### src/rtl/neq_sched_pkg.sv
// Shared types for the neq_sched comparator scheduler.
// Holds the FSM state encoding, the index-width helper and the requester index type.
package neq_sched_pkg;

  typedef enum logic [1:0] {
    IDLE = 2'd0,
    BUSY = 2'd1,
    RESP = 2'd2
  } state_e;

  // Largest supported requester count; the index type is sized for it so that
  // every instance shares one index type regardless of N.
  localparam int MAX_N = 16;

  // Index width for n requesters; never below one bit.
  function automatic int idx_width(input int n);
    return (n <= 2) ? 1 : $clog2(n);
  endfunction

  localparam int IDX_W = idx_width(MAX_N);

  typedef logic [IDX_W-1:0] idx_t;

endpackage

### src/rtl/neq_sched_rr_pick.sv
// Combinational round-robin picker: chooses the first set request at or after ptr,
// wrapping from N-1 back to 0. Produces one-hot grant, grant index and an any flag.
module rr_pick
  import neq_sched_pkg::*;
#(
  parameter int N = 4
) (
  input  logic [N-1:0] req_i,
  input  idx_t         ptr_i,
  output logic [N-1:0] gnt_oh_o,
  output idx_t         gnt_idx_o,
  output logic         any_o
);

  int best_dist_s;
  int dist_s;

  // Select the requester with the smallest circular distance from ptr.
  always_comb begin
    best_dist_s = N;
    dist_s      = 0;
    gnt_idx_o   = '0;
    gnt_oh_o    = '0;
    any_o       = 1'b0;
    for (int i = 0; i < N; i++) begin
      dist_s = (i >= int'(ptr_i)) ? (i - int'(ptr_i)) : (i + N - int'(ptr_i));
      if (req_i[i] && (dist_s < best_dist_s)) begin
        best_dist_s = dist_s;
        gnt_idx_o   = idx_t'(i);
      end else begin
        best_dist_s = best_dist_s;
      end
    end
    any_o = (best_dist_s < N);
    for (int i = 0; i < N; i++) begin
      gnt_oh_o[i] = any_o && (gnt_idx_o == idx_t'(i));
    end
  end

endmodule

### src/rtl/neq_sched.sv
// neq_sched: round-robin scheduler sharing one inequality comparator among N requesters.
// Flow per operation: IDLE (arbitrate + latch operands) -> BUSY (drive comparator,
// wait for its result) -> RESP (return result to the granted requester).
// Optional build macro NEQ_SCHED_STATS_EN adds saturating stat_ops / stat_neq counters.
module neq_sched
  import neq_sched_pkg::*;
#(
  parameter int N     = 4,
  parameter int W     = 16,
  parameter int CNT_W = 16
) (
  input  logic           clk,
  input  logic           rst,
  input  logic [N-1:0]   req_valid,
  output logic [N-1:0]   req_ready,
  input  logic [N*W-1:0] req_a,
  input  logic [N*W-1:0] req_b,
  output logic [N-1:0]   rsp_valid,
  input  logic [N-1:0]   rsp_ready,
  output logic           rsp_data,
  output logic           cmp_din0_valid,
  input  logic           cmp_din0_ready,
  output logic [W-1:0]   cmp_din0_data,
  output logic           cmp_din1_valid,
  input  logic           cmp_din1_ready,
  output logic [W-1:0]   cmp_din1_data,
  input  logic           cmp_dout_valid,
  output logic           cmp_dout_ready,
  input  logic           cmp_dout_data
`ifdef NEQ_SCHED_STATS_EN
  ,
  output logic [CNT_W-1:0] stat_ops,
  output logic [CNT_W-1:0] stat_neq
`endif
);

  if ((N < 2) || (N > MAX_N) || (CNT_W < 1)) begin : g_param_check
    $error("neq_sched: N must be 2..16 and CNT_W at least 1");
  end

  state_e         state_q, state_d;
  idx_t           ptr_q, ptr_d;
  idx_t           gnt_q, gnt_d;
  logic [W-1:0]   a_q, a_d;
  logic [W-1:0]   b_q, b_d;
  logic           res_q, res_d;

  logic [N-1:0]   pick_oh_s;
  idx_t           pick_idx_s;
  logic           pick_any_s;
  logic [W-1:0]   sel_a_s;
  logic [W-1:0]   sel_b_s;
  logic [N-1:0]   gnt_dec_s;
  logic           rsp_hs_s;

  // The din readies are implied by the dout handshake of the comparator protocol.
  logic           unused_ready_s;
  assign unused_ready_s = cmp_din0_ready ^ cmp_din1_ready;

  rr_pick #(.N(N)) u_rr_pick (
    .req_i     (req_valid),
    .ptr_i     (ptr_q),
    .gnt_oh_o  (pick_oh_s),
    .gnt_idx_o (pick_idx_s),
    .any_o     (pick_any_s)
  );

  // Operand mux for the requester the picker selected; decode of the held grant.
  always_comb begin
    sel_a_s   = '0;
    sel_b_s   = '0;
    gnt_dec_s = '0;
    for (int i = 0; i < N; i++) begin
      sel_a_s      = sel_a_s | (req_a[i*W +: W] & {W{pick_oh_s[i]}});
      sel_b_s      = sel_b_s | (req_b[i*W +: W] & {W{pick_oh_s[i]}});
      gnt_dec_s[i] = (gnt_q == idx_t'(i));
    end
    rsp_hs_s = (state_q == RESP) && ((rsp_ready & gnt_dec_s) != '0);
  end

  // FSM state register.
  always_ff @(posedge clk or negedge rst) begin
    if (!rst) begin
      state_q <= IDLE;
    end else begin
      state_q <= state_d;
    end
  end

  // Datapath registers: pointer, grant, latched operands and captured result.
  always_ff @(posedge clk or negedge rst) begin
    if (!rst) begin
      ptr_q <= '0;
      gnt_q <= '0;
      a_q   <= '0;
      b_q   <= '0;
      res_q <= 1'b0;
    end else begin
      ptr_q <= ptr_d;
      gnt_q <= gnt_d;
      a_q   <= a_d;
      b_q   <= b_d;
      res_q <= res_d;
    end
  end

  // Next-state and register-update logic; each register changes only in its own state.
  always_comb begin
    state_d = state_q;
    ptr_d   = ptr_q;
    gnt_d   = gnt_q;
    a_d     = a_q;
    b_d     = b_q;
    res_d   = res_q;
    case (state_q)
      IDLE: begin
        if (pick_any_s) begin
          state_d = BUSY;
          gnt_d   = pick_idx_s;
          a_d     = sel_a_s;
          b_d     = sel_b_s;
        end else begin
          state_d = IDLE;
        end
      end
      BUSY: begin
        if (cmp_dout_valid) begin
          state_d = RESP;
          res_d   = cmp_dout_data;
        end else begin
          state_d = BUSY;
        end
      end
      RESP: begin
        if (rsp_hs_s) begin
          state_d = IDLE;
          ptr_d   = (gnt_q == idx_t'(N - 1)) ? '0 : (gnt_q + idx_t'(1));
        end else begin
          state_d = RESP;
        end
      end
      default: begin
        state_d = IDLE;
      end
    endcase
  end

  // Output decode from the current state; req_ready is forced low while in reset.
  always_comb begin
    req_ready      = '0;
    rsp_valid      = '0;
    cmp_din0_valid = 1'b0;
    cmp_din1_valid = 1'b0;
    cmp_dout_ready = 1'b0;
    cmp_din0_data  = a_q;
    cmp_din1_data  = b_q;
    rsp_data       = res_q;
    case (state_q)
      IDLE: begin
        if (rst) begin
          req_ready = pick_oh_s;
        end else begin
          req_ready = '0;
        end
      end
      BUSY: begin
        cmp_din0_valid = 1'b1;
        cmp_din1_valid = 1'b1;
        cmp_dout_ready = 1'b1;
      end
      RESP: begin
        rsp_valid = gnt_dec_s;
      end
      default: begin
        req_ready = '0;
      end
    endcase
  end

`ifdef NEQ_SCHED_STATS_EN
  logic [CNT_W-1:0] stat_ops_q;
  logic [CNT_W-1:0] stat_neq_q;

  // Saturating counters of completed responses and of responses reporting a difference.
  always_ff @(posedge clk or negedge rst) begin
    if (!rst) begin
      stat_ops_q <= '0;
      stat_neq_q <= '0;
    end else if (rsp_hs_s) begin
      if (stat_ops_q != '1) begin
        stat_ops_q <= stat_ops_q + CNT_W'(1);
      end else begin
        stat_ops_q <= stat_ops_q;
      end
      if (res_q && (stat_neq_q != '1)) begin
        stat_neq_q <= stat_neq_q + CNT_W'(1);
      end else begin
        stat_neq_q <= stat_neq_q;
      end
    end else begin
      stat_ops_q <= stat_ops_q;
      stat_neq_q <= stat_neq_q;
    end
  end

  assign stat_ops = stat_ops_q;
  assign stat_neq = stat_neq_q;
`endif

endmodule

### config.mk
export PLATFORM = ihp-sg13g2
export DESIGN_NAME = neq_sched
export DESIGN_NICKNAME = d
export VERILOG_FILES = /design/src/rtl/neq_sched_pkg.sv /design/src/rtl/neq_sched_rr_pick.sv /design/src/rtl/neq_sched.sv
export SDC_FILE = /design/constraint.sdc
export NUM_CORES = 1
export LEC_CHECK = 0
export CORE_ASPECT_RATIO = 1.75
export CORE_MARGIN = 35
export CORE_UTILIZATION = 60
export DETAILED_ROUTE_END_ITERATION = 16
export DONT_BUFFER_PORTS = 1
export PLACE_DENSITY = 0.86
export SYNTH_ARGS = -nofsm -noshare
export SYNTH_HDL_FRONTEND = slang
export SYNTH_HIERARCHICAL = 1
export SYNTH_SLANG_ARGS = --single-unit
### constraint.sdc
create_clock -name clk -period 4.7 [get_ports clk]
set_clock_uncertainty 0.1 [all_clocks]
set_input_delay 0 -clock clk [delete_from_list [all_inputs] [get_ports clk]]
set_output_delay 0 -clock clk [all_outputs]
set_load 0.005 [all_outputs]
Word level (Yosys, flattened, before mapping):

Index checks and enable logic that the tools add are counted.
W data, S select, Z words.

* $add $sub $neg: 9
* $lt $le $gt $ge: 9
* eq/ne operators: 8
* mux-type cells: 20
* bitwise gates (word level): 15
* reductions and logical operators: 16

Operators with widths (number)
* $mux W32: 8
* $and A16 B16 Y16: 8
* $lt A32 B32 Y1: 3
* $or A16 B16 Y16: 6
* $lt A32 B4 Y1 const B: 2
* $sub A3 B4 Y5 const A: 4
* $mux W4: 4
* $sub A1 B4 Y5 const A: 2
* $sub A2 B4 Y5 const A: 2
* $logic_and A1 B1 Y1: 9
* $eq A4 B2 Y1 const B: 2
* $ge A1 B4 Y1 const A: 2
* $ge A2 B4 Y1 const A: 2
* $logic_not A4 Y1: 2
* $mux W2: 4
* $eq A2 B2 Y1 const B: 3
* $pmux W2 S3: 1
* $reduce_and A2 Y1: 3
* $add A4 B1 Y4 const B: 1
* $and A4 B4 Y4: 1
* $eq A2 B1 Y1 const B: 2
* $eq A4 B1 Y1 const B: 1
* $reduce_bool A4 Y1: 1
* $mux W1: 3
* $logic_not A2 Y1: 1

* flip-flop bits (word level): 43
* logic and storage cells: 83

Logic depth before layout (Yosys ltp):

Gate-level depths: netlist (run 1).

* word-level depth: 20
* gate-level depth with buffers: 12

By module:

Netlist (run 1), hierarchy kept.

Modules (own cells, without submodules)
* neq_sched: instances 1, cells each 236, area an instance 4165.3 µm², seq. area each 2106.5 µm²
* rr_pick: instances 1, cells each 52, area an instance 466.2 µm², seq. area each 0.0 µm²

Least setup slack after synthesis (run 1):

Ideal clock, no wire load.

* path type: reg2reg
* start point: reg ptr_q[1]
* end point: reg a_q[10], in the netlist cmp_din0_data[10]
* library setup time: 0.119 ns
* data arrival time: 1.441 ns
* data required time: 4.481 ns
* path slack: 3.039 ns
* cell stages (with the launch flop): 12
* path buffers: 2
* clock period less this slack: 1.661 ns
* path through: dfrbpq_1 inv_1 o21ai_1 o21ai_1 mux2_1 a21o_2 and3_1 buf_1 buf_1 a22oi_1 a21oi_1 a21o_1

* cells in the longest elaborated chain, start to end: 20
* elaborated cells on any way between the ends: 48
* those cells by class: add/sub (8); order compare (9); eq/ne (3); mux (11); bitwise (7); reduce/logical (10)

Ends and longest elaborated chain
* start, declared: RTL line neq_sched.sv:42 `idx_t ptr_q, ptr_d;`
* start signal, assigned: RTL line neq_sched.sv:99 `ptr_q <= ptr_d;`
* $sub A3 B4 Y5, or another cell as far along: RTL line neq_sched_rr_pick.sv:26 `dist_s = (i >= int'(ptr_i)) ? (i - int'(ptr_i)) : (i + N - int'(ptr_i));`
* $mux W32: RTL line neq_sched_rr_pick.sv:26
* $lt A32 B4 Y1: RTL line neq_sched_rr_pick.sv:27 `if (req_i[i] && (dist_s < best_dist_s)) begin`
* $logic_and A1 B1 Y1: RTL line neq_sched_rr_pick.sv:27
* $mux W32: RTL line neq_sched_rr_pick.sv:27
* $lt A32 B32 Y1: RTL line neq_sched_rr_pick.sv:27
* $logic_and A1 B1 Y1: RTL line neq_sched_rr_pick.sv:27
* $mux W32: RTL line neq_sched_rr_pick.sv:27
* (+3 left out)
* $lt A32 B32 Y1: RTL line neq_sched_rr_pick.sv:27
* $logic_and A1 B1 Y1: RTL line neq_sched_rr_pick.sv:27
* $mux W32 or $mux W2 (tied branches): RTL line neq_sched_rr_pick.sv:27
* $lt A32 B4 Y1 or $logic_not A4 Y1 (tied branches): RTL line neq_sched_rr_pick.sv:34, neq_sched_rr_pick.sv:36
* $logic_and A1 B1 Y1 *: RTL line neq_sched_rr_pick.sv:36 `gnt_oh_o[i] = any_o && (gnt_idx_o == idx_t'(i));`
* named net pick_oh_s[0]: RTL line neq_sched.sv:48 `logic [N-1:0] pick_oh_s;`
* $and A16 B16 Y16 *: RTL line neq_sched.sv:74 `sel_a_s = sel_a_s | (req_a[i*W +: W] & {W{pick_oh_s[i]}});`
* $or A16 B16 Y16 * (3 in a row): RTL line neq_sched.sv:74
* end signal, assigned: RTL line neq_sched.sv:95 `a_q <= '0;`
* end signal, assigned: RTL line neq_sched.sv:101 `a_q <= a_d;`
* end, declared: RTL line neq_sched.sv:44 `logic [W-1:0] a_q, a_d;`

The timed path passes the listed nets; every way through them passes the cells marked *.
A chain may end at the register's enable or synchronous reset.

Final worst setup path (run 1):

* start point: reg ptr_q[1]
* end point: reg a_q[4], in the netlist cmp_din0_data[4]

* elaborated cells on any way between the ends: 48
* those cells by class: add/sub (8); order compare (9); eq/ne (3); mux (11); bitwise (7); reduce/logical (10)

RTL lines (RTL line)
* $sub A3 B4 Y5, or another cell as far along: neq_sched_rr_pick.sv:26
* $mux W32: neq_sched_rr_pick.sv:26
* $lt A32 B4 Y1: neq_sched_rr_pick.sv:27
* $logic_and A1 B1 Y1: neq_sched_rr_pick.sv:27
* $mux W32: neq_sched_rr_pick.sv:27
* $lt A32 B32 Y1: neq_sched_rr_pick.sv:27
* $logic_and A1 B1 Y1: neq_sched_rr_pick.sv:27
* $mux W32: neq_sched_rr_pick.sv:27
* (+3 left out)
* $lt A32 B32 Y1: neq_sched_rr_pick.sv:27
* $logic_and A1 B1 Y1: neq_sched_rr_pick.sv:27
* $mux W32 or $mux W2 (tied branches): neq_sched_rr_pick.sv:27
* $lt A32 B4 Y1 or $eq A2 B2 Y1 (tied branches): neq_sched_rr_pick.sv:34, neq_sched_rr_pick.sv:36
* $logic_and A1 B1 Y1 *: neq_sched_rr_pick.sv:36
* named net pick_oh_s[3]: neq_sched.sv:48
* $and A16 B16 Y16 *: neq_sched.sv:74
* $or A16 B16 Y16 *: neq_sched.sv:74

Marks and branches as above.

==> results of run 1 <==
[final cells by class]
class                           instances  area [µm²]
Sequential cell                        43        2110
Tie cell                                2        14.5
Multi-Input combinational cell        208        2240
Clock buffer                            9         131
Clock inverter                          5        27.2
Inverter                                7        39.9
Fill cell                             229        1060
Timing Repair Buffer                  137        1900
[through the flow]
step,utilization [%],power (mW)
6_report,85.9,1.68
5_1_grt,85.9,1.76
4_1_cts,85.3,1.61
3_5_place_dp,61.4,1.25
3_3_place_gp,61.4,1.23
2_1_floorplan,-,1.13
[worst max-delay path, cell delays in order (launching register included)]
cell           delay, ns
dfrbpq_1            0.20
buf_1               0.16
inv_1               0.07
o21ai_1             0.10
o21ai_1             0.16
mux2_1              0.17
a21o_2              0.13
inv_2               0.06
buf_1               0.13
nor2_1              0.35
buf_1               0.23
buf_1               0.21
a22oi_1             0.12
dlygate4sd3_1       0.44
a21oi_1             0.12
dlygate4sd3_1       0.41
a21o_1              0.08
[report_power, final]
group | switching [mW] | internal [mW]
registers | 0.101 | 0.720
logic | 0.313 | 0.383
clock network | 0.0873 | 0.0737
[synthesized netlist by cell type (all sizes together), types with 2 or more instances]
master / number
nor2: 10
nor4: 2
nand2b: 4
inv: 7
o21ai: 8
nand3: 2
nor3: 3
a21o: 35
nor2b: 4
mux2: 10
buf: 29
nand3b: 3
nand2: 9
or2: 4
and2: 6
dfrbpq: 43
a22oi: 67
a21oi: 38
[sequential cells by signal, summed over array words and instances, names as in the netlist]
| name | cells |
|---|---|
| gnt_q | 4 |
| cmp_din0_data | 16 |
| rsp_data | 1 |
| ptr_q | 4 |
| cmp_din1_data | 16 |
| state_q | 2 |
[logic make-up after synthesis]
group | Yosys count
other cells | 1
mux | 10
flops | 43
compound gates | 149
buf+inv | 36
xor+xnor | 1
simple gates | 48
[layer usage]
layer | global-route usage (%) | up-vias | routed length (µm)
Metal1 | - | 1366 | -
Metal5 | 0 | - | 17
Metal4 | 2.02 | 8 | 2820
Metal3 | 13.0 | 317 | 7220
Metal2 | 28.6 | 1560 | 9930
[worst max path at each step]
stage               startpoint                 to
global placement      ptr_q[0]   cmp_din0_data[0]
floorplan             ptr_q[1]  cmp_din0_data[10]
CTS                   ptr_q[1]   cmp_din0_data[0]
finish                ptr_q[1]   cmp_din0_data[4]
detailed placement    ptr_q[1]   cmp_din0_data[0]
global route          ptr_q[1]   cmp_din0_data[4]
[repair_timing]
item | in CTS | in global routing
gates resized for setup | 0 | 0
endpoints found under the setup margin | 0 | 0
hold endpoints to repair | 79 | 0
hold buffers | 100 | 0
==> results.toml, run 1 <==
[outcome]
status = "complete, no violations"

[floorplanning]
floorplan.core_area_um2 = 7510
start_util_pct = 61.7
die_w_um = 136
die_area_um2 = 25400
core.rowCount = 30
die_y_um = 186
tap_cells = 0
pin_count = 186

[sta]
setup_viol = 0
rsz0062_at_grt = "no"
drv_fanout = 0
fmax_ghz = 0.295
max_slew.worst_pin.slew_ns = 0.411
finalHoldViolCount = 0
slew_viol_final = 0
finalCritPeriodShare_pct = 72.1
layout_setup_ws_ns = 1.31
holdWs_ns = 0.0168
max_slew_margin_pct = 83.6
setup-tns-final_ns = 0
period_minus_slack_ns = 3.39

[final_layout]
num_antenna_cells = 0
final_common_cell = "dlygate4sd3_1"
drive_gt1_share_pct = 3.41
fin_cells = 411
final_cell_mix = "dlygate4sd3_1, a22oi_1, dfrbpq_1"
fin_nets = 550
area_delta_synth_final_pct = 39.3
fin_area_um2 = 6460

[clocking]
cts_setup_buffers = 0
clock_latency_ns = 0.22
htree_levels = 3
clkSlewWorstSetupHoldPaths_ns = 0.04
ctsRootBufferMaster = "buf_4"
clockBufferDepth = 2
cts_tree = "done"
clock_sinks = 43
numCtsBuffers = 9

[setup_path]
rr_startpoint = "ptr_q[1]"
cp_data_required_time_ns = 4.71
critical_path_arrival_ns = 3.40
critPathCaptureType = "register"
crit_type = "reg -> reg"
r2r_setup_slack_ns = 1.31
cp-start-kind = "register"
path_max_fanout = 8
reg2reg_depth = 16
reg2reg_to = "cmp_din0_data[4]"

[grt]
grt_max_degree = 44
grt_pass1_wl_mm = 26.7
grtUsageTotal_pct = 10.4
grt.overflow.total = 0
grt_pass1_vias = 2938
antenna_found_initial = 0

[synth]
synth-compound-area-share_pct = 34.8
synth_comb_area_leader = "compound AO/OA/AOI/OAI gates"
yosysTopAreaCell = "dfrbpq_1"
yosys.area_share.simple_pct = 9.21
ys_top_cells_by_area = "dfrbpq_1, a22oi_1, a21o_1, a21oi_1, mux2_1"
synth-seq-cells = 43
yosysTopAreaCellShare_pct = 45.5
yosysUniqueCellTypes = 30
seq_area_frac_synth_pct = 45.5
synthXorXnorAreaFrac_pct = 0.313
syn-cell-area_um2 = 4630
syn_area_per_cell_um2 = 16.1
synth_warnings = 4
muxShareOfSynthArea_pct = 3.92
synth_ff_type = "dfrbpq_1"
syn_inst = 288

[placement]
dp_slack_ns = 2.23
placed_cells_incl_taps = 290
place_area_um2 = 4610
port_buffers = 0
dp_hpwl_mm = 13.1
gp_congestion = 0.622

[route]
drc = 0
vias = 3251
postRouteAntennaNets = 0
wl_mm = 20.0
first_pass_iters = 4
wl_per_cell_um = 48.6
drtIter0Drc = 385
post_drt_via_cell_ratio = 7.91

[pwr]
power-per-cell-area_nw_per_um2 = 260
power_leakage_nw = 134
ir_drop_uv = 2370

[min_path]
hold_start = "req_valid[0]"
hold_depth = 4
hold_class = "in -> reg"
holdPathEnd = "gnt_q[0]"

[flow_run]
maxCapViolCount = 0
No activity file was read; power rests on OpenSTA's default activity.
==> run 2: changes to the inputs <==
clock period = 3.3 ns   (was 4.7 ns; I/O delays follow)
==> run 2 against run 1 <==
Effect of this change:
- sequential cell count is the same
- power grew 43%
- sequential power grew 43%
- hold slack gained 0.0076 ns
- combinational power grew 43%
- non-clock buffer count grew 4
- wire length grew 1.9%
- clock power grew 41%
- first-iteration DRC count grew 21%
- via count shrank 0.12%
- worst setup slack lost 1.1 ns
- critical path type unchanged
==> results.toml, run 2 (same netlist as run 1, synthesis figures left out) <==
[final_layout]
fin_cells = 415
fin_nets = 554
area_delta_synth_final_pct = 40.3
final.fill_count = 225
num_antenna_cells = 0
drive_gt1_share_pct = 4.10
fin_util_pct = 86.5
final_cell_mix = "dlygate4sd3_1, a22oi_1, dfrbpq_1"
final_common_cell = "dlygate4sd3_1"
fin_area_um2 = 6500

[setup_path]
reg2reg_depth = 17
cp_data_required_time_ns = 3.32
crit_path_start = "ptr_q[1]"
critical_path_arrival_ns = 3.13
cp-start-kind = "register"
crit_type = "reg -> reg"
reg2reg_to = "cmp_din1_data[7]"
path_max_fanout = 8
rr_startpoint = "ptr_q[1]"
critPathCaptureType = "register"
r2r_setup_slack_ns = 0.19

[sta]
finalHoldViolCount = 0
setup_viol = 0
period_minus_slack_ns = 3.11
finalCritPeriodShare_pct = 94.2
slew_viol_final = 0
drv_fanout = 0
setup-tns-final_ns = 0
rsz0062_at_grt = "no"
max_slew_margin_pct = 88.9
layout_setup_ws_ns = 0.192
fmax_ghz = 0.322
holdWs_ns = 0.0244
max_slew.worst_pin.slew_ns = 0.279

[min_path]
holdPathEnd = "state_q[1]"
hold_start = "rsp_ready[3]"
hold_class = "in -> reg"
hold_depth = 4

[grt]
grt_pass1_vias = 2943
grt_max_degree = 44
grtUsageTotal_pct = 10.6
grt_pass1_wl_mm = 27.2
grt.overflow.total = 0
antenna_found_initial = 0

[placement]
dp_slack_ns = 0.915
place_area_um2 = 4610
gp_congestion = 0.625
placed_cells_incl_taps = 290
port_buffers = 0
dp_hpwl_mm = 13.0

[pwr]
netSwitchingPower_uw = 716
ir_drop_uv = 4840
power_frac_seq_pct = 49.0
power_leakage_nw = 133
p_clk_share_pct = 9.5
power-per-cell-area_nw_per_um2 = 369
combinationalPowerShare_pct = 41.5
p_sw_share_pct = 29.9
finalPower_mw = 2.40
p_int_mw = 1.68

[clocking]
htree_levels = 3
clockBufferDepth = 2
clkSlewWorstSetupHoldPaths_ns = 0.05
cts_tree = "done"
ctsRootBufferMaster = "buf_4"
clock_latency_ns = 0.23
clock_sinks = 43
numCtsBuffers = 9

[floorplanning]
core.rowCount = 30
tap_cells = 0
die_w_um = 136
start_util_pct = 61.7
floorplan.core_area_um2 = 7510
die_y_um = 186
die_area_um2 = 25400
pin_count = 186

[route]
drtIter0Drc = 465
metal4_length_mm = 2.81
wl_mm = 20.4
post_drt_via_cell_ratio = 7.82
highest-signal-layer = "Metal5"
drc = 0
postRouteAntennaNets = 0
wl_per_cell_um = 49.1
dr_wl_metal3_mm = 7.15
wl_metal2_mm = 10.4
vias = 3247
first_pass_iters = 4

[outcome]
status = "complete, no violations"

[flow_run]
maxCapViolCount = 0
## run 2: changes by cell type in the layout (fill, tap and decap cells not counted), sizes merged
| cell | delta |
|---|---|
| dlygate4sd3 | +1 |
| buf | +3 |
## run 2: power groups by stage
stage | Clock (mW) | Combinational (mW) | Sequential, mW
2_1_floorplan | 0 | 0.505 | 1.11
3_5_place_dp | 0 | 0.606 | 1.18
3_3_place_gp | 0 | 0.578 | 1.17
6_report | 0.227 | 0.995 | 1.17
5_1_grt | 0.250 | 1.06 | 1.20
4_1_cts | 0.229 | 0.903 | 1.17
## run 2: area by class of cell
cell class                      count  area [µm²]  share of cell area, %
Sequential cell                    43        2110                   32.4
Tie cell                            2        14.5                  0.223
Clock buffer                        9         131                   2.01
Clock inverter                      5        27.2                  0.419
Multi-Input combinational cell    208        2240                   34.4
Timing Repair Buffer              141        1940                   29.9
Inverter                            7        39.9                  0.614
## run 2: repair_timing
action,4_1_cts,5_1_grt
endpoints found under the setup margin,0,8
endpoints found under the hold margin,79,0
setup buffers,0,2
hold buffers,101,0
gates resized for setup,0,3
## run 2: critical path: stages (launching register included)
cell	delay, ns
dfrbpq_1	0.20
buf_1	0.17
inv_1	0.07
o21ai_1	0.09
o21ai_1	0.14
mux2_1	0.16
a21o_2	0.13
inv_2	0.08
buf_2	0.14
nor2_1	0.11
buf_1	0.21
buf_2	0.18
buf_1	0.14
a22oi_1	0.09
dlygate4sd3_1	0.42
a21oi_1	0.09
dlygate4sd3_1	0.40
a21o_1	0.08
## run 2: routing by layer
| metal | GRT usage [%] | up-vias |
|---|---|---|
| Metal1 | - | 1374 |
| Metal4 | 2.63 | 2 |
| Metal5 | 0 | - |
| Metal2 | 29.1 | 1569 |
| Metal3 | 12.8 | 302 |
## run 2: how the worst max path moves through the flow
stage / end / cells past startpoint
2_1_floorplan: cmp_din0_data[10] / 11
3_3_place_gp: cmp_din1_data[0] / 15
3_5_place_dp: cmp_din1_data[0] / 15
4_1_cts: cmp_din1_data[7] / 17
5_1_grt: cmp_din1_data[7] / 17
6_report: cmp_din1_data[7] / 17
==> run 3: changes to the inputs <==
clock period = 3.94 ns   (was 3.3 ns; I/O delays follow)
==> run 3 against run 2 <==
Effect of this change:
- core utilization shrank 0.60 points
- wire length grew 1.2%
- power shrank 16%
- global-route usage grew 0.088 points
- design area shrank 0.70%
==> results.toml, run 3 (same netlist as run 1, synthesis figures left out) <==
[floorplanning]
tap_cells = 0
core.rowCount = 30
start_util_pct = 61.7
pin_count = 186
die_area_um2 = 25400
die_w_um = 136
die_y_um = 186
floorplan.core_area_um2 = 7510

[clocking]
clock_sinks = 43
clockBufferDepth = 2
numCtsBuffers = 9
clkSlewWorstSetupHoldPaths_ns = 0.05
htree_levels = 3
ctsRootBufferMaster = "buf_4"
clock_latency_ns = 0.23
cts_tree = "done"
cts_resized = 0

[setup_path]
critPathCaptureType = "register"
critical_path_arrival_ns = 3.51
path_max_fanout = 8
crit_type = "reg -> reg"
cp-start-kind = "register"
cp_data_required_time_ns = 3.96

[placement]
gp_congestion = 0.624
port_buffers = 0
dp_hpwl_mm = 13.0

[final_layout]
num_antenna_cells = 0
final.fill_count = 234
fin_nets = 550
final_common_cell = "dlygate4sd3_1"
drive_gt1_share_pct = 3.41
final_cell_mix = "dlygate4sd3_1, a22oi_1, dfrbpq_1"
area_delta_synth_final_pct = 39.3

[route]
first_pass_iters = 4
wl_mm = 20.6
wl_per_cell_um = 50.1
vias = 3253
post_drt_via_cell_ratio = 7.91
postRouteAntennaNets = 0
drc = 0
drtIter0Drc = 432

[sta]
drv_fanout = 0
finalHoldViolCount = 0
max_slew.worst_pin.slew_ns = 0.485
period_minus_slack_ns = 3.50
finalCritPeriodShare_pct = 88.7
setup-tns-final_ns = 0
setup_viol = 0
fmax_ghz = 0.286
max_slew_margin_pct = 80.6
rsz0062_at_grt = "no"
slew_viol_final = 0
holdWs_ns = 0.0125

[pwr]
finalPower_mw = 2.01
ir_drop_uv = 2250
power_leakage_nw = 135
power-per-cell-area_nw_per_um2 = 311

[grt]
grt_pass1_vias = 2983
antenna_found_initial = 0
grt_pass1_wl_mm = 27.5
grtUsageTotal_pct = 10.7
grt_max_degree = 44
grt.overflow.total = 0

[outcome]
status = "complete, no violations"

[min_path]
hold_class = "in -> reg"

[flow_run]
maxCapViolCount = 0
-- run 3: changes by cell type in the layout (fill, tap and decap cells not counted) --
cell / before / now
nor2_2: 1 / 0
nor2_1: 9 / 10
buf_2: 2 / 0
dlygate4sd3_1: 101 / 100
buf_1: 38 / 37
-- run 3: metal layers --
| metal | track usage, % | wire, µm | up-vias |
|---|---|---|---|
| Metal3 | 13.0 | 7340 | 289 |
| Metal4 | 2.68 | 2700 | 0 |
| Metal2 | 29.1 | 10600 | 1604 |
| Metal5 | 0 | 0 | - |
| Metal1 | - | - | 1360 |
-- run 3: where the power goes --
part,internal [mW],switching (mW)
Sequential,0.859,0.124
Combinational,0.457,0.377
Clock,0.0878,0.104
Total,1.40,0.605
-- run 3: layout make-up --
class | count | area (µm²) | area share [%]
Multi-Input combinational cell | 208 | 2240 | 34.6
Sequential cell | 43 | 2110 | 32.6
Timing Repair Buffer | 137 | 1900 | 29.5
Clock buffer | 9 | 131 | 2.02
Inverter | 7 | 39.9 | 0.618
Clock inverter | 5 | 27.2 | 0.422
Tie cell | 2 | 14.5 | 0.225
-- run 3: final timing paths --
kind	to	slack, ns	start	depth (start not counted)
max in group asynchronous	cmp_din1_data[15]	2.88	rst	4
hold reg to reg	ptr_q[0]	0.23	ptr_q[0]	1
setup / recovery	cmp_din0_data[4]	0.44	ptr_q[1]	16
min in group asynchronous	state_q[1]	0.35	rst	2
setup reg to reg	cmp_din0_data[4]	0.44	ptr_q[1]	16
hold / removal	gnt_q[0]	0.01	req_valid[0]	4
-- run 3: per-stage QoR --
| stage | instance area [µm²] | instances | utilization (%) | setup WS, ns |
|---|---|---|---|---|
| floorplan | 4640 | 289 | - | 2.28 |
| global route | 6460 | 411 | 85.9 | 0.245 |
| CTS | 6400 | 404 | 85.3 | 0.715 |
| detailed placement | 4610 | 290 | 61.4 | 1.44 |
| global placement | 4610 | 290 | 61.4 | 1.55 |
| finish | 6460 | 411 | 85.9 | 0.444 |
-- run 3: worst max-delay path: stages (launching register included) --
cell and delay [ns]:
dfrbpq_1 0.20, buf_1 0.16, inv_1 0.07, o21ai_1 0.10, o21ai_1 0.16, mux2_1 0.18, a21o_2 0.14, inv_2 0.07
buf_1 0.15, nor2_1 0.41, buf_1 0.24, buf_1 0.22, a22oi_1 0.15, dlygate4sd3_1 0.44, a21oi_1 0.11, dlygate4sd3_1 0.41
a21o_1 0.07
-- run 3: repair_timing --
| action | in CTS | in global routing |
|---|---|---|
| hold buffers | 100 | 0 |
| hold endpoints to repair | 79 | 0 |
| setup buffers | 0 | 0 |
